Note: the PDK is modified. The flow below ran on ASAP7 with modified .lib files, in which the cells' delays, pin capacitances and power were randomly rescaled. The results are therefore not those of the original ASAP7. The other PDK files (.lef, .gds, wire RC) are unchanged.

==> src/rtl/ram_burst_controller.sv <==
// Burst initiator for a single-port RAM with a one-cycle registered read.
// Write bursts take one word per cycle from a valid/ready stream; read bursts emit one word per cycle.
module ram_burst_controller #(
  parameter int Data_Width = 8,
  parameter int Addr_Width = 2
) (
  input  logic                  clk,
  input  logic                  reset_n,
  input  logic                  cmd_valid,
  output logic                  cmd_ready,
  input  logic                  cmd_write,
  input  logic [Addr_Width-1:0] cmd_addr,
  input  logic [Addr_Width:0]   cmd_len,
  input  logic                  wr_valid,
  output logic                  wr_ready,
  input  logic [Data_Width-1:0] wr_data,
  output logic                  rd_valid,
  input  logic                  rd_ready,
  output logic [Data_Width-1:0] rd_data,
  output logic                  busy,
  output logic                  done,
  output logic                  ram_we,
  output logic [Addr_Width-1:0] ram_addr,
  output logic [Data_Width-1:0] ram_wdata,
  input  logic [Data_Width-1:0] ram_rdata
);

  localparam logic [2:0] IDLE      = 3'd0;
  localparam logic [2:0] WR        = 3'd1;
  localparam logic [2:0] RD_PRIME  = 3'd2;
  localparam logic [2:0] RD_STREAM = 3'd3;
  localparam logic [2:0] DONE      = 3'd4;

  logic [2:0]            state_r;
  logic [2:0]            state_nxt_s;
  logic [Addr_Width-1:0] addr_cnt_r;
  logic [Addr_Width-1:0] addr_cnt_nxt_s;
  logic [Addr_Width:0]   remaining_r;
  logic [Addr_Width:0]   remaining_nxt_s;
  logic                  started_r;
  logic                  last_s;

  function automatic logic [Addr_Width-1:0] addr_inc(input logic [Addr_Width-1:0] a);
    return a + Addr_Width'(1);
  endfunction

  assign last_s = (remaining_r == (Addr_Width+1)'(1));

  // Next-state, address counter and remaining-word bookkeeping
  always_comb begin
    state_nxt_s     = state_r;
    addr_cnt_nxt_s  = addr_cnt_r;
    remaining_nxt_s = remaining_r;
    case (state_r)
      IDLE: begin
        if (cmd_valid && started_r) begin
          addr_cnt_nxt_s  = cmd_addr;
          remaining_nxt_s = cmd_len;
          if (cmd_len == (Addr_Width+1)'(0)) begin
            state_nxt_s = DONE;
          end else if (cmd_write) begin
            state_nxt_s = WR;
          end else begin
            state_nxt_s = RD_PRIME;
          end
        end else begin
          state_nxt_s = IDLE;
        end
      end
      WR: begin
        if (wr_valid) begin
          addr_cnt_nxt_s  = addr_inc(addr_cnt_r);
          remaining_nxt_s = remaining_r - (Addr_Width+1)'(1);
          state_nxt_s     = last_s ? DONE : WR;
        end else begin
          state_nxt_s = WR;
        end
      end
      RD_PRIME: state_nxt_s = RD_STREAM;
      RD_STREAM: begin
        if (rd_ready && last_s) begin
          state_nxt_s = DONE;
        end else if (rd_ready) begin
          addr_cnt_nxt_s  = addr_inc(addr_cnt_r);
          remaining_nxt_s = remaining_r - (Addr_Width+1)'(1);
        end else begin
          state_nxt_s = RD_STREAM;
        end
      end
      DONE:    state_nxt_s = IDLE;
      default: state_nxt_s = IDLE;
    endcase
  end

  // Output decode; while stalled in RD_STREAM the address is held so rd_data stays stable
  always_comb begin
    cmd_ready = 1'b0;
    busy      = 1'b0;
    done      = 1'b0;
    wr_ready  = 1'b0;
    rd_valid  = 1'b0;
    rd_data   = '0;
    ram_we    = 1'b0;
    ram_addr  = '0;
    ram_wdata = '0;
    case (state_r)
      IDLE: cmd_ready = started_r;
      WR: begin
        busy      = 1'b1;
        wr_ready  = 1'b1;
        ram_we    = wr_valid;
        ram_addr  = addr_cnt_r;
        ram_wdata = wr_data;
      end
      RD_PRIME: begin
        busy     = 1'b1;
        ram_addr = addr_cnt_r;
      end
      RD_STREAM: begin
        busy     = 1'b1;
        rd_valid = 1'b1;
        rd_data  = ram_rdata;
        ram_addr = (rd_ready && !last_s) ? addr_inc(addr_cnt_r) : addr_cnt_r;
      end
      DONE: begin
        busy = 1'b1;
        done = 1'b1;
      end
      default: busy = 1'b0;
    endcase
  end

  // State registers; started_r keeps cmd_ready low until the first edge after reset release
  always_ff @(posedge clk or negedge reset_n) begin
    if (!reset_n) begin
      state_r     <= IDLE;
      addr_cnt_r  <= '0;
      remaining_r <= '0;
      started_r   <= 1'b0;
    end else begin
      state_r     <= state_nxt_s;
      addr_cnt_r  <= addr_cnt_nxt_s;
      remaining_r <= remaining_nxt_s;
      started_r   <= 1'b1;
    end
  end

endmodule

==> config.mk <==
export PLATFORM = asap7
export DESIGN_NAME = ram_burst_controller
export DESIGN_NICKNAME = d
export VERILOG_FILES = /design/src/rtl/ram_burst_controller.sv
export SDC_FILE = /design/constraint.sdc
export NUM_CORES = 1
export LEC_CHECK = 0
export ABC_CLOCK_PERIOD_IN_PS = 300
export BC_NLDM_LIB_FILES = /design/modified/asap7sc7p5t_AO_RVT_FF_nldm_211120.lib /design/modified/asap7sc7p5t_INVBUF_RVT_FF_nldm_220122.lib /design/modified/asap7sc7p5t_OA_RVT_FF_nldm_211120.lib /design/modified/asap7sc7p5t_SIMPLE_RVT_FF_nldm_211120.lib /design/modified/asap7sc7p5t_SEQ_RVT_FF_nldm_220123.lib
export BUFFER_PORTS_ARGS = -buffer_cell BUFx2_ASAP7_75t_R
export CAP_MARGIN = 15
export CELL_PAD_IN_SITES_DETAIL_PLACEMENT = 0
export CELL_PAD_IN_SITES_GLOBAL_PLACEMENT = 1
export CORE_MARGIN = 0.5
export CORE_UTILIZATION = 33
export CORNER = BC
export CTS_CLUSTER_SIZE = 14
export DETAILED_ROUTE_END_ITERATION = 8
export PLACE_DENSITY_LB_ADDON = 0.1
export SLEW_MARGIN = 20
export SYNTH_ARGS = -nofsm -noshare
export SYNTH_HDL_FRONTEND = slang
export SYNTH_SLANG_ARGS = --single-unit
==> constraint.sdc <==
# times in ps, capacitances in fF
create_clock -name clk -period 300 [get_ports clk]
set_clock_uncertainty 20 [all_clocks]
set_input_delay 45 -clock clk [delete_from_list [all_inputs] [get_ports clk]]
set_output_delay 45 -clock clk [all_outputs]
set_load 1 [all_outputs]
==> asap7_excerpts/config.mk <==
# From asap7/config.mk (excerpt)
# The design's config.mk overrides what is set with ?=.
export DONT_USE_CELLS          = *x1p*_ASAP7* *xp*_ASAP7*
export DONT_USE_CELLS          += SDF* ICG*
export IO_PLACER_H             ?= M4
export IO_PLACER_V             ?= M5
export MIN_ROUTING_LAYER       ?= M2
export MIN_CLK_ROUTING_LAYER   ?= M4
export MAX_ROUTING_LAYER       ?= M7
==> asap7_excerpts/tech.lef <==
# From asap7/lef/asap7_tech_1x_201209.lef (excerpt)
LAYER M1
  TYPE ROUTING ;
  DIRECTION VERTICAL ;
  PITCH 0.036 ;
  WIDTH 0.018 ;
END M1
LAYER M2
  TYPE ROUTING ;
  DIRECTION HORIZONTAL ;
  WIDTH 0.018 ;
  PITCH 0.045 0.036 ;
END M2
LAYER M3
  TYPE ROUTING ;
  DIRECTION VERTICAL ;
  PITCH 0.036 ;
  WIDTH 0.018 ;
END M3
LAYER M4
  TYPE ROUTING ;
  DIRECTION HORIZONTAL ;
  PITCH 0.048 ;
  WIDTH 0.024 ;
END M4
LAYER M5
  TYPE ROUTING ;
  DIRECTION VERTICAL ;
  PITCH 0.048 ;
  WIDTH 0.024 ;
END M5
LAYER M6
  TYPE ROUTING ;
  DIRECTION HORIZONTAL ;
  PITCH 0.064 ;
  WIDTH 0.032 ;
END M6
LAYER M7
  TYPE ROUTING ;
  DIRECTION VERTICAL ;
  PITCH 0.064 ;
  WIDTH 0.032 ;
  TYPE ROUTING ;
  DIRECTION VERTICAL ;
END M7
# From asap7/lef/asap7sc7p5t_28_R_1x_220121a.lef (excerpt)
SITE asap7sc7p5t
  CLASS CORE ;
  SIZE 0.054 BY 0.270 ;
END asap7sc7p5t
==> asap7_excerpts/setRC.tcl <==
# From asap7/setRC.tcl (excerpt)
# Resistance in kohm and capacitance in fF, per um of wire. Final timing uses extracted values instead.
set_layer_rc -layer M2 -resistance 4.62311E-02 -capacitance 1.84542E-01
set_layer_rc -layer M3 -resistance 3.63251E-02 -capacitance 1.53955E-01
set_layer_rc -layer M4 -resistance 2.03083E-02 -capacitance 1.89434E-01
set_layer_rc -layer M5 -resistance 1.93005E-02 -capacitance 1.71593E-01
set_layer_rc -layer M6 -resistance 1.18619E-02 -capacitance 1.76146E-01
set_layer_rc -layer M7 -resistance 1.25311E-02 -capacitance 1.47030E-01
set_wire_rc -signal -resistance 3.23151E-02 -capacitance 1.73323E-01
set_wire_rc -clock -resistance 5.13971E-02 -capacitance 1.44549E-01
==> asap7_excerpts/modified/cells.lib <==
/* Modified .lib (not the original ASAP7 values) */
/* Excerpt of the modified library that the flow read. Cells: for some kinds of gate, the type with
   the most instances after synthesis of the first run. It also covers part of the worst setup path
   after synthesis of the first run. Delay tables are given for some arcs of that path, cut to the
   rows and columns near its slews and loads. Further tables are examples, with their first few
   index points only. Units and nominal conditions, the same in each file, are given once. Other
   cells, attributes and tables are omitted. */
/* /design/modified/asap7sc7p5t_AO_RVT_FF_nldm_211120.lib (modified) */
library (asap7sc7p5t_AO_RVT_FF_nldm_211120) {
  delay_model : table_lookup;
  capacitive_load_unit (1,ff);
  leakage_power_unit : "1pW";
  time_unit : "1ps";
  voltage_unit : "1V";
  input_threshold_pct_fall : 50;
  input_threshold_pct_rise : 50;
  nom_voltage : 0.77;
  output_threshold_pct_fall : 50;
  output_threshold_pct_rise : 50;
  slew_lower_threshold_pct_fall : 10;
  slew_lower_threshold_pct_rise : 10;
  slew_upper_threshold_pct_fall : 90;
  slew_upper_threshold_pct_rise : 90;
  lu_table_template (delay_template_7x7_x1) {
    variable_1 : input_net_transition;
    variable_2 : total_output_net_capacitance;
  }
  cell (AO21x1_ASAP7_75t_R) {
    area : 0.08748;
    leakage_power () {
      value : 132.864;
    }
    pin (Y) {
      direction : output;
      function : "(A1 * A2) + (B)";
      timing () {
        related_pin : "A1";
        timing_sense : positive_unate;
        timing_type : combinational;
        cell_rise (delay_template_7x7_x1) {
          index_1 ("5, 10, 20");
          index_2 ("0.72, 1.44, 2.88");
          values ( \
            "12.9208, 15.3044, 19.5738", \
            "13.8408, 16.2283, 20.492", \
            "15.364, 17.7952, 22.1043" \
          );
        }
      }
    }
    pin (A1) {
      direction : input;
      capacitance : 0.669609;
    }
    pin (A2) {
      direction : input;
      capacitance : 0.684907;
    }
    pin (B) {
      direction : input;
      capacitance : 0.68522;
    }
  }
}
/* /design/modified/asap7sc7p5t_INVBUF_RVT_FF_nldm_220122.lib (modified) */
library (asap7sc7p5t_INVBUF_RVT_FF_nldm_211120) {
  lu_table_template (delay_template_7x7_x1) {
    variable_1 : input_net_transition;
    variable_2 : total_output_net_capacitance;
  }
  cell (BUFx2_ASAP7_75t_R) {
    area : 0.0729;
    leakage_power () {
      value : 119.161;
    }
    pin (Y) {
      direction : output;
      function : "A";
      timing () {
        related_pin : "A";
        timing_sense : positive_unate;
        timing_type : combinational;
        cell_rise (delay_template_7x7_x1) {
          index_1 ("10, 20, 40, 80");
          index_2 ("1.44, 2.88, 5.76, 11.52");
          values ( \
            "17.3938, 20.1851, 25.1505, 34.5384", \
            "20.7003, 23.4742, 28.427, 37.8136", \
            "25.1894, 28.0526, 33.0217, 42.4979", \
            "30.9807, 34.0028, 39.0881, 48.494" \
          );
        }
      }
    }
    pin (A) {
      direction : input;
      capacitance : 0.600124;
    }
  }
  cell (INVx1_ASAP7_75t_R) {
    area : 0.04374;
    leakage_power () {
      value : 50.2289;
    }
    pin (Y) {
      direction : output;
      function : "!A";
      timing () {
        related_pin : "A";
        timing_sense : negative_unate;
        timing_type : combinational;
        cell_rise (delay_template_7x7_x1) {
          index_1 ("10, 20, 40");
          index_2 ("2.88, 5.76");
          values ( \
            "12.7141, 20.3897", \
            "16.235, 23.9147", \
            "21.6551, 30.9147" \
          );
        }
      }
    }
    pin (A) {
      direction : input;
      capacitance : 0.60167;
    }
  }
}
/* /design/modified/asap7sc7p5t_OA_RVT_FF_nldm_211120.lib (modified) */
library (asap7sc7p5t_OA_RVT_FF_nldm_211120) {
  lu_table_template (delay_template_7x7_x1) {
    variable_1 : input_net_transition;
    variable_2 : total_output_net_capacitance;
  }
  power_lut_template (power_template_7x7_x1) {
    variable_1 : input_transition_time;
    variable_2 : total_output_net_capacitance;
  }
  cell (OA22x2_ASAP7_75t_R) {
    area : 0.1458;
    leakage_power () {
      value : 226.274;
    }
    pin (Y) {
      direction : output;
      function : "(A1 * B1) + (A1 * B2) + (A2 * B1) + (A2 * B2)";
      timing () {
        related_pin : "A1";
        timing_sense : positive_unate;
        timing_type : combinational;
        cell_rise (delay_template_7x7_x1) {
          index_1 ("5, 10, 20");
          index_2 ("1.44, 2.88");
          values ( \
            "17.44, 20.0717", \
            "18.8265, 21.4875", \
            "22.004, 24.6322" \
          );
        }
      }
      internal_power () {
        related_pin : "B2";
        when : "(!A1 * A2 * !B1)";
        rise_power (power_template_7x7_x1) {
          index_1 ("5, 10, 20");
          index_2 ("1.44, 2.88");
          values ( \
            "0.189802, 0.198133", \
            "0.184725, 0.192728", \
            "0.180292, 0.184306" \
          );
        }
      }
    }
    pin (A1) {
      direction : input;
      capacitance : 0.671895;
    }
    pin (A2) {
      direction : input;
      capacitance : 0.71455;
    }
    pin (B1) {
      direction : input;
      capacitance : 0.619523;
    }
    pin (B2) {
      direction : input;
      capacitance : 0.680027;
    }
  }
}
/* /design/modified/asap7sc7p5t_SIMPLE_RVT_FF_nldm_211120.lib (modified) */
library (asap7sc7p5t_SIMPLE_RVT_FF_nldm_250407) {
  lu_table_template (delay_template_7x7) {
    variable_1 : input_net_transition;
    variable_2 : total_output_net_capacitance;
  }
  power_lut_template (power_template_7x7) {
    variable_1 : input_transition_time;
    variable_2 : total_output_net_capacitance;
  }
  cell (AND2x2_ASAP7_75t_R) {
    area : 0.08748;
    cell_leakage_power : 107.84;
    leakage_power () {
      value : 107.84;
    }
    pin (Y) {
      direction : output;
      function : "(A * B)";
      timing () {
        related_pin : "B";
        timing_sense : positive_unate;
        timing_type : combinational;
        cell_rise (delay_template_7x7) {
          index_1 ("20, 40");
          index_2 ("1.44, 2.88");
          values ( \
            "31.9325, 36.2062", \
            "37.962, 42.322" \
          );
        }
      }
      internal_power () {
        related_pin : "B";
        rise_power (power_template_7x7) {
          index_1 ("5, 10, 20");
          index_2 ("1.44, 2.88");
          values ( \
            "0.866211, 0.895137", \
            "0.853113, 0.878397", \
            "0.83663, 0.852268" \
          );
        }
      }
    }
    pin (A) {
      direction : input;
      capacitance : 0.475043;
    }
    pin (B) {
      direction : input;
      capacitance : 0.484689;
    }
  }
  cell (AND3x1_ASAP7_75t_R) {
    area : 0.08748;
    pin (Y) {
      direction : output;
      function : "(A * B * C)";
      timing () {
        related_pin : "C";
        timing_sense : positive_unate;
        timing_type : combinational;
        cell_rise (delay_template_7x7) {
          index_1 ("20, 40, 80");
          index_2 ("1.44, 2.88, 5.76");
          values ( \
            "36.9558, 44.5937, 58.2847", \
            "40.0338, 47.8015, 61.704", \
            "44.7274, 52.5574, 66.5539" \
          );
        }
      }
    }
    pin (A) {
      direction : input;
      capacitance : 0.54879;
    }
    pin (B) {
      direction : input;
      capacitance : 0.514455;
    }
    pin (C) {
      direction : input;
      capacitance : 0.54215;
    }
  }
  cell (NAND2x1_ASAP7_75t_R) {
    area : 0.08748;
    cell_leakage_power : 144.585;
    leakage_power () {
      value : 144.585;
    }
    pin (Y) {
      direction : output;
      function : "(!A) + (!B)";
      timing () {
        related_pin : "A";
        timing_sense : negative_unate;
        timing_type : combinational;
        cell_rise (delay_template_7x7) {
          index_1 ("5, 10");
          index_2 ("0.72, 1.44, 2.88");
          values ( \
            "9.22838, 11.6111, 16.2427", \
            "11.1788, 13.5758, 18.2389" \
          );
        }
      }
    }
    pin (A) {
      direction : input;
      capacitance : 1.12214;
    }
    pin (B) {
      direction : input;
      capacitance : 1.12377;
    }
  }
  cell (NOR3x1_ASAP7_75t_R) {
    area : 0.16038;
    cell_leakage_power : 53.8202;
    leakage_power () {
      value : 53.8202;
    }
    pin (Y) {
      direction : output;
      function : "(!A * !B * !C)";
      timing () {
        related_pin : "A";
        timing_sense : negative_unate;
        timing_type : combinational;
        cell_rise (delay_template_7x7) {
          index_1 ("5, 10, 20");
          index_2 ("0.72, 1.44");
          values ( \
            "10.4131, 13.6169", \
            "12.5279, 15.7747", \
            "15.1999, 19.4738" \
          );
        }
      }
    }
    pin (A) {
      direction : input;
      capacitance : 1.75098;
    }
    pin (B) {
      direction : input;
      capacitance : 1.70372;
    }
    pin (C) {
      direction : input;
      capacitance : 1.65578;
    }
  }
  cell (OR3x1_ASAP7_75t_R) {
    area : 0.08748;
    cell_leakage_power : 132.508;
    leakage_power () {
      value : 132.508;
    }
    pin (Y) {
      direction : output;
      function : "(A) + (B) + (C)";
      timing () {
        related_pin : "A";
        timing_sense : positive_unate;
        timing_type : combinational;
        cell_rise (delay_template_7x7) {
          index_1 ("5, 10, 20");
          index_2 ("0.72, 1.44, 2.88");
          values ( \
            "12.7815, 15.4446, 20.4362", \
            "14.582, 17.2485, 22.2497", \
            "17.0414, 19.7463, 24.816" \
          );
        }
      }
    }
    pin (A) {
      direction : input;
      capacitance : 0.679843;
    }
    pin (B) {
      direction : input;
      capacitance : 0.637714;
    }
    pin (C) {
      direction : input;
      capacitance : 0.672119;
    }
  }
  cell (TIEHIx1_ASAP7_75t_R) {
    area : 0.04374;
    cell_leakage_power : 1.79023;
    leakage_power () {
      value : 1.79023;
    }
    pin (H) {
      direction : output;
      function : "1";
    }
  }
  cell (XNOR2x2_ASAP7_75t_R) {
    area : 0.16038;
    cell_leakage_power : 211.48;
    leakage_power () {
      value : 211.48;
    }
    pin (Y) {
      direction : output;
      function : "(A * B) + (!A * !B)";
      timing () {
        related_pin : "A";
        timing_sense : non_unate;
        timing_type : combinational;
        cell_rise (delay_template_7x7) {
          index_1 ("5, 10, 20");
          index_2 ("1.44, 2.88");
          values ( \
            "19.9059, 22.0826", \
            "21.0151, 23.197", \
            "22.9564, 25.1355" \
          );
        }
      }
    }
    pin (A) {
      direction : input;
      capacitance : 1.20129;
    }
    pin (B) {
      direction : input;
      capacitance : 1.12592;
    }
  }
}
/* /design/modified/asap7sc7p5t_SEQ_RVT_FF_nldm_220123.lib (modified) */
library (asap7sc7p5t_SEQ_RVT_FF_nldm_220123) {
  lu_table_template (delay_template_7x7) {
    variable_1 : input_net_transition;
    variable_2 : total_output_net_capacitance;
  }
  power_lut_template (passive_power_template_7x1) {
    variable_1 : input_transition_time;
  }
  cell (DFFASRHQNx1_ASAP7_75t_R) {
    area : 0.37908;
    leakage_power () {
      value : 440.45;
    }
    pin (QN) {
      direction : output;
      function : "IQN";
      timing () {
        related_pin : "CLK";
        timing_sense : non_unate;
        timing_type : rising_edge;
        cell_fall (delay_template_7x7) {
          index_1 ("5, 10, 20");
          index_2 ("0.72, 1.44, 2.88, 5.76");
          values ( \
            "48.94, 54.1905, 62.6538, 75.5625", \
            "50.9932, 56.2504, 64.7146, 77.6194", \
            "54.7481, 59.997, 68.4728, 81.3782" \
          );
        }
      }
    }
    pin (CLK) {
      direction : input;
      capacitance : 0.508184;
      internal_power () {
        when : "(!D * !RESETN * !SETN * !QN)";
        rise_power (passive_power_template_7x1) {
          index_1 ("5, 10");
          values ( \
            "0.444885, 0.438448" \
          );
        }
      }
    }
    pin (D) {
      direction : input;
      capacitance : 0.629663;
    }
    pin (RESETN) {
      direction : input;
      capacitance : 0.810938;
    }
    pin (SETN) {
      direction : input;
      capacitance : 1.1761;
    }
    ff (IQN,IQNN) {
      clear : "!SETN";
      clocked_on : "CLK";
      next_state : "!D";
      preset : "!RESETN";
    }
  }
}
# results with the modified .lib
* Word level (Yosys, flattened, before mapping)
Cells that the tools add are included.
Operators by class: add/subtract/negate cells 2, multipliers 0, divide/modulo/power cells 0, order comparisons 0, equal/unequal tests 10, shift operators 0, muxes and demuxes 28, bitwise logic cells 0, reductions and logical operators 10
Operators by type and width (number):
- 3-bit 2-to-1 mux | 10
- 8-bit 2-to-1 mux | 2
- 2-bit 2-to-1 mux | 6
- 3-bit one-hot mux with 4 select lines | 1
- 3-bit one-hot mux with 3 select lines | 1
- 2-bit inequality test, second input constant | 4
- 3-bit by 1-bit equality test with 1-bit output, second input constant | 2
- 3-bit by 2-bit equality test with 1-bit output, second input constant | 2
- 3-bit logical NOT | 2
- 1-bit 2-to-1 mux | 6
- 2-bit one-hot mux with 3 select lines | 1
- 5-bit AND reduction | 1
- 2-bit one-hot mux with 2 select lines | 1
- 4-bit OR reduction | 1
- 3-bit equality test, second input constant | 1
- 1-bit logical AND | 3
- 3-bit inequality test, second input constant | 1
- 3-bit nonzero test | 1
- 3-bit by 1-bit subtractor with 3-bit output, second input constant | 1
- 2-bit by 1-bit adder with 2-bit output, second input constant | 1
- 2-bit OR reduction | 1
- 1-bit logical NOT | 1
Storage, ports and cells: register bits 9, latch bits 0, memory bits (writable) 0, ROM bits 0, bits of input ports 27, output and inout bits 24, memories 0

* Depth between registers and ports, before layout
Gate-level depths: netlist of the first run.
depth after elaboration 5, mapped depth 5, gate-level depth less buffers 5

* Worst setup path before layout of the first run
Ideal clock, no wire load.
path kind register to output, from register state_r[0], to output ram_wdata[0], data arrival time 191.0 ps, data required time 235.0 ps, setup slack 44.0 ps, stages on the path, launching flop included 5, path buffers 1, path through DFFASRHQNx1 -> INVx1 -> AND3x1 -> BUFx2 -> AND2x2
On the way: longest elaborated chain between the ends 2
Ends and longest elaborated chain:
- from (decl) | line 34 | logic [2:0] state_r;
- from (signal assigned) | line 141 | state_r <= state_nxt_s;
- 3-bit by 1-bit equality test with 1-bit output | line 106 | case (state_r)
- 8-bit 2-to-1 mux | line 106
- to (decl) | line 24 | output logic [Data_Width-1:0] ram_wdata,
Every way passes these cells.

* Worst setup path in the final report of the first run
from register state_r[2], to output ram_wdata[3]
The elaborated chain is that of the path after synthesis.

* The excerpt's cells in the synthesized netlist of the first run
Instances and area:
- AND2x2 | number 22, area 1.925 um^2
- INVx1 | number 10, area 0.437 um^2
- DFFASRHQNx1 | number 9, area 3.412 um^2
- OA22x2 | number 7, area 1.021 um^2
- AND3x1 | number 7, area 0.612 um^2
- AO21x1 | number 7, area 0.612 um^2
- NAND2x1 | number 3, area 0.262 um^2
- OR3x1 | number 3, area 0.262 um^2
- BUFx2 | number 2, area 0.146 um^2
- NOR3x1 | number 1, area 0.160 um^2
- XNOR2x2 | number 1, area 0.160 um^2
- TIEHIx1 | number 1, area 0.044 um^2
- other types (13) | number 19, area 2.464 um^2
- total | number 92, area 11.518 um^2

* Worst setup path after synthesis of the first run, arc by arc
Ideal clock, no wire load.
Start of the path: path kind register to output, clock arrival at the launching flip-flop 0.0 ps
Arcs:
- DFFASRHQNx1 | timing arc CLK to QN, edge in and out rise to fall, slew at the input 0.0 ps, fanout 3, load 2.05 fF, cell delay 55.7 ps
- INVx1 | timing arc A to Y, edge in and out fall to rise, slew at the input 29.9 ps, fanout 8, load 5.04 fF, cell delay 25.3 ps
- AND3x1 | timing arc C to Y, edge in and out rise to rise, slew at the input 35.7 ps, fanout 5, load 2.77 fF, cell delay 46.5 ps
- BUFx2 | timing arc A to Y, edge in and out rise to rise, slew at the input 36.8 ps, fanout 10, load 5.45 fF, cell delay 31.8 ps
- AND2x2 | timing arc B to Y, edge in and out rise to rise, slew at the input 23.9 ps, fanout 1, load 1.00 fF, cell delay 31.8 ps
End of the path: data arrival time 191.0 ps, data required time 235.0 ps, setup slack 44.0 ps

# results with the modified .lib
==> impl_metrics.csv, run 1 <==
group,metric,value,unit
routing,antenna_left,0,
yosys,synth_cell_types,25,
finish,final_common_cell,"BUFx2",
clocking,clockRootBuffer,"BUFx2",
place,hpwlAfterDp,221.9,µm
yosys,seq_area_frac_synth,0.2962,
power_and_ir_drop,netSwitchingFraction,0.3356,
power_and_ir_drop,power.internal,379.8,µW
floorplan,die_area,47.71,µm²
routing,avgRoutedWirePerCell,1.394,µm
yosys,synth_comb_area_leader,"simple AND/OR/NAND/NOR gates",
global_routing,track_usage,0.07661,
clocking,clk_latency,36,ps
power_and_ir_drop,p_switching,191.9,µW
place,port_buffers,50,
floorplan,fp.dieH,6.907,µm
clocking,clock_sink_count,9,
floorplan,core-area,33.07,µm²
floorplan,die_w,6.907,µm
yosys,synthAdderAreaFrac,0,
yosys,synth.avg_cell_area,0.1252,µm²
yosys,netlist_area,11.52,µm²
yosys,ys_ff_latch,9,
timing,drv_slew,0,
critical_path,required,235,ps
critical_path,cp-end-kind,"primary output",
finish,num_antenna_cells,0,
routing,finalWirelength,290,µm
status,status,"complete, no violations",
routing,dr.pass1.iters,4,
clocking,clk_pin_slew,18,ps
global_routing,grt_pass1_vias,1143,
timing,period_needed,291.9,ps
clocking,cts_tree,"built",
routing,drc,0,
yosys,synth_compound_area_frac,0.2620,
power_and_ir_drop,leakagePower,15.97,nW
critical_path,crit_fanout,5,
finish,mostFrequentLayoutCells,"BUFx2, AND2x2, BUFx3",
place,pre_cts_ws,28.55,ps
floorplan,row_count,21,
clocking,h-tree-depth,1,
timing,tightest_slew,64.84,ps
timing,slew_headroom,0.7974,
yosys,synth-simple-area-share,0.3658,
clocking,numCtsBuffers,3,
global_routing,overflow,0,
yosys,yosysWarnings,1,
routing,via_count,1154,
power_and_ir_drop,comb_power_share,0.725,
timing,holdWs,1.605,ps
critical_path,r2r_cells,5,
timing,setup_ws,8.063,ps
power_and_ir_drop,peakVddDrop,11590,µV
critical_path,crit_arrival,227,ps
yosys,syn_inst,92,
timing,setup_viol,0,
floorplan,boundaryPins,51,
flow_run,drv_cap,0,
power_and_ir_drop,power,571.7,µW
finish,drive_gt1_frac,0.6747,
finish,area_growth,57.47,%
global_routing,grt_pass1_wl,473,µm
routing,vias_per_cell,5.548,
critical_path,criticalPathCategory,"flop to primary output",
critical_path,startpoint_type,"flop",
floorplan,start_util,0.3483,
hold_path,whs_path_depth,3,
hold_path,hp-class,"primary input to flop",
yosys,synthXorXnorAreaFrac,0.01392,
yosys,synth_top_area_frac,0.2962,
timing,hold_violations,0,
timing,timing.final.crit_share,0.9731,
power_and_ir_drop,power_frac_seq,0.205,
routing,initialDrtViolationCount,35,
timing,rsz0062_at_grt,"true",
clocking,clockBufferDepth,2,
global_routing,grt_max_degree,12,
finish,fin_nets,194,
yosys,yosys.area.top_type,"DFFASRHQNx1",
power_and_ir_drop,powerDensity,31520,nW/µm²
place,place.gp.congestion,0.4919,
power_and_ir_drop,power.share.clock,0.070,
timing,max_freq,3.425,GHz
yosys,synth_area_leaders,"DFFASRHQNx1, AND2x2, OA22x2",
[cells in the mapped netlist]
library cell  number
AO221x2            1
AO32x1             1
AND2x2            22
OA21x2             2
XNOR2x2            1
OA211x2            3
AND3x2             1
NOR2x1             1
AND3x4             2
AOI22x1            1
AND3x1             7
BUFx3              1
AO21x1             7
AOI21x1            1
OR3x1              3
TIEHIx1            1
OA22x2             7
BUFx2              2
INVx1             10
NOR3x1             1
AND4x1             1
DFFASRHQNx1        9
AND2x4             2
NAND2x1            3
OAI22x1            2
[worst max-delay path, cell delays in order (launching register included)]
cell         delay (ps)
DFFASRHQNx1          71
AND3x2               52
BUFx3                24
AND2x2               26
BUFx2                17
[layer usage]
metal  up-vias  routed length (µm)  GRT usage
M1         457                   -          -
M2         589                 105     0.1577
M3          78                 138     0.1463
M4          30                  25    0.02775
M5           0                  21    0.04766
M6           0                   0          0
M7           -                   0          0
[power by group through the flow]
stage	Clock (mW)	Sequential, mW	Combinational [mW]
final	0.0400	0.117	0.414
after global routing	0.0422	0.119	0.431
after CTS	0.0411	0.118	0.385
after detailed placement	0	0.126	0.352
after global placement	0	0.125	0.350
after floorplan	0	0.122	0.268
[logic make-up after synthesis]
kind of cell,after synthesis
other,1
DFF,9
xor gates and xnor gates,1
AOI/OAI and AO/OA,25
buffers and inverters,13
and+or+nand+nor,43
[cell type report]
class,count,area [µm²]
Multi-Input combinational cell,69,7.480
Sequential cell,9,3.412
Tap cell,42,1.225
Inverter,10,0.4520
Timing Repair Buffer,64,4.841
Clock buffer,4,0.2916
Fill cell,191,14.93
Tie cell,10,0.4374
[worst paths after layout]
kind	from	end	slack [ps]
min	cmd_len[2]	remaining_r[2]	2
max	state_r[2]	ram_wdata[3]	8
min in group asynchronous	reset_n	addr_cnt_r[1]	12
max in group asynchronous	reset_n	state_r[0]	236
max reg2reg	state_r[1]	state_r[0]	41
min reg2reg	remaining_r[1]	remaining_r[1]	50
[timing repair]
| item | CTS | global route |
|---|---|---|
| hold endpoints to repair | 9 | 0 |
| setup buffers | 6 | 4 |
| gates resized for setup | 2 | 3 |
| pin swaps | 0 | 0 |
| cloned | 0 | 1 |
| setup endpoints to repair | 18 | 10 |
| hold buffers | 2 | 0 |
[state kept, by name, summed over array words and instances, names as in the netlist]
register and flops:
started_r 1, addr_cnt_r 2, state_r 3, remaining_r 3
[through the flow]
step	area (µm²)	TNS [ps]	cells	util
floorplan	11.91	0	101	-
finish	18.14	0	208	0.5485
global route	18.14	-4.559	208	0.5485
global placement	16.64	0	191	0.5031
CTS	17.63	0	203	0.5331
detailed placement	16.64	0	191	0.5031
(Power assumes the default switching activity.)
==> inputs of run 2 (changes only) <==
ABC_CLOCK_PERIOD_IN_PS = 260   (was 300)
CELL_PAD_IN_SITES_DETAIL_PLACEMENT = not set   (was 0)
CELL_PAD_IN_SITES_GLOBAL_PLACEMENT = not set   (was 1)
CORE_UTILIZATION = 39   (was 33)
PLACE_DENSITY = 0.74   (was not set)
PLACE_DENSITY_LB_ADDON = not set   (was 0.1)
clock period = 260 ps   (was 300 ps; I/O delays follow)
# results with the modified .lib
==> impl_metrics.csv, run 2 (synthesis results as in run 1) <==
group,metric,value,unit
status,status,"complete, but fails checks",
status,violations,"negative setup slack",
critical_path,crit_slowest_cell,"DFFASRHQNx1",
floorplan,row_count,19,
routing,antenna_left,0,
timing,tightest_slew,64.37,ps
critical_path,timing.critical_path.buf_inv,1,
clocking,h-tree-depth,1,
place,place.gp.congestion,0.4711,
critical_path,required,201,ps
timing,max_freq,3.532,GHz
critical_path,startpoint_type,"flop",
finish,final_common_cell,"BUFx2",
global_routing,overflow,0,
floorplan,boundaryPins,51,
timing,rsz0062_at_grt,"true",
place,pre_cts_ws,5.447,ps
timing,holdWs,5.142,ps
timing,setup_viol,20,
timing,slew_headroom,0.7989,
timing,period_needed,283.1,ps
floorplan,start_util,0.4200,
finish,num_antenna_cells,0,
timing,hold_violations,0,
critical_path,crit_family,"simple AND/OR/NAND/NOR gates",
global_routing,grt_max_degree,10,
finish,top_regs,"remaining_r (3), state_r (3), addr_cnt_r (2)",
place,hpwlAfterDp,221.2,µm
floorplan,core-area,27.43,µm²
clocking,clockBufferDepth,2,
routing,finalWirelength,295,µm
finish,fin_nets,205,
timing,drv_slew,0,
routing,wl_m3,136,µm
finish,area_growth,72.28,%
routing,via_count,1209,
global_routing,grt_pass1_vias,1163,
global_routing,track_usage,0.08696,
clocking,numCtsBuffers,3,
power_and_ir_drop,power,746.6,µW
global_routing,grt_pass1_wl,472,µm
critical_path,cp-end-kind,"primary output",
finish,mostFrequentLayoutCells,"BUFx2, BUFx3, AND2x2",
floorplan,die_area,41.40,µm²
critical_path,r2r-start,"remaining_r[0]",
flow_run,drv_cap,0,
routing,vias_per_cell,5.623,
routing,wl_m4,36,µm
timing,setup_ws,-23.09,ps
floorplan,die_w,6.434,µm
critical_path,criticalPathCategory,"flop to primary output",
routing,wl_m2,102,µm
floorplan,fp.dieH,6.434,µm
critical_path,crit_fanout,4,
timing,timing.final.crit_share,1.089,
clocking,clockRootBuffer,"BUFx2",
finish,drive_gt1_frac,0.7119,
clocking,cts_tree,"built",
critical_path,startpoint,"state_r[2]",
clocking,clk_latency,36,ps
finish,final_util,0.7236,
place,port_buffers,50,
routing,drc,0,
hold_path,hp-class,"primary input to async pin",
power_and_ir_drop,peakVddDrop,15770,µV
clocking,clk_pin_slew,16,ps
critical_path,cp_slowest_stage_delay,65,ps
critical_path,crit_arrival,224,ps
routing,avgRoutedWirePerCell,1.372,µm
power_and_ir_drop,powerDensity,37620,nW/µm²
critical_path,crit_chain,"AND3x4, AND2x4, OR3x1, BUFx3",
clocking,clock_sink_count,9,
routing,initialDrtViolationCount,14,
power_and_ir_drop,leakagePower,18.69,nW
routing,dr.pass1.iters,3,
==> run 2: cell count changes in the layout (fill, tap and decap cells not counted) <==
cell / before / now
AND2x2: 21 / 13
AND2x4: 3 / 11
AND3x1: 5 / 4
AND3x2: 3 / 2
AND3x4: 2 / 4
BUFx2: 56 / 50
BUFx3: 12 / 28
BUFx6f: 0 / 1
INVx1: 9 / 7
INVx2: 1 / 3
==> run 2: path summary, 6_finish.rpt <==
check / endpoint / slack [ps] / cells after the start
worst max-delay path: ram_addr[1] / -23 / 4
worst min-delay path: addr_cnt_r[1] / 5 / 3
worst max register to register: state_r[0] / 4 / 6
worst min register to register: remaining_r[2] / 53 / 2
max in group asynchronous: remaining_r[2] / 201 / 3
min in group clk: state_r[0] / 11 / 3
==> run 2: through the flow <==
step	cells	area [µm²]	setup TNS, ps
6_report	215	19.84	-371.2
2_1_floorplan	101	11.91	0
4_1_cts	209	19.10	-318.0
3_3_place_gp	195	17.22	0
5_1_grt	215	19.84	-486.0
3_5_place_dp	195	17.22	0
==> run 2: area by class of cell <==
type | count | area, µm²
Multi-Input combinational cell | 69 | 8.165
Inverter | 10 | 0.4811
Tie cell | 10 | 0.4374
Timing Repair Buffer | 75 | 5.949
Tap cell | 38 | 1.108
Sequential cell | 9 | 3.412
Fill cell | 139 | 7.582
Clock buffer | 4 | 0.2916
==> run 2: metal layers <==
metal	vias to the layer above	part of all wire	GRT usage
M6	0	0	0
M2	606	0.35	0.1787
M4	32	0.12	0.04150
M5	0	0.064	0.04162
M1	479	-	-
M3	92	0.46	0.1683
M7	-	0	0
==> run 2: what timing repair did <==
item | CTS | global route
endpoints found under the setup margin | 22 | 24
gates resized for setup | 21 | 7
hold buffers | 4 | 1
pin swaps | 8 | 8
gates cloned | 1 | 0
setup buffers | 5 | 5
hold endpoints to repair | 11 | 1
==> run 2: tightest hold or removal path: cells and delay by family <==
kind,cells,cell delay (ps)
buffers and inverters,3,53
==> run 2: power by group <==
| group | switching, mW | total, mW | internal [mW] |
|---|---|---|---|
| sequential | 0.0214 | 0.133 | 0.111 |
| combinational | 0.198 | 0.569 | 0.372 |
| clock | 0.0187 | 0.0446 | 0.0259 |
| total | 0.238 | 0.747 | 0.509 |
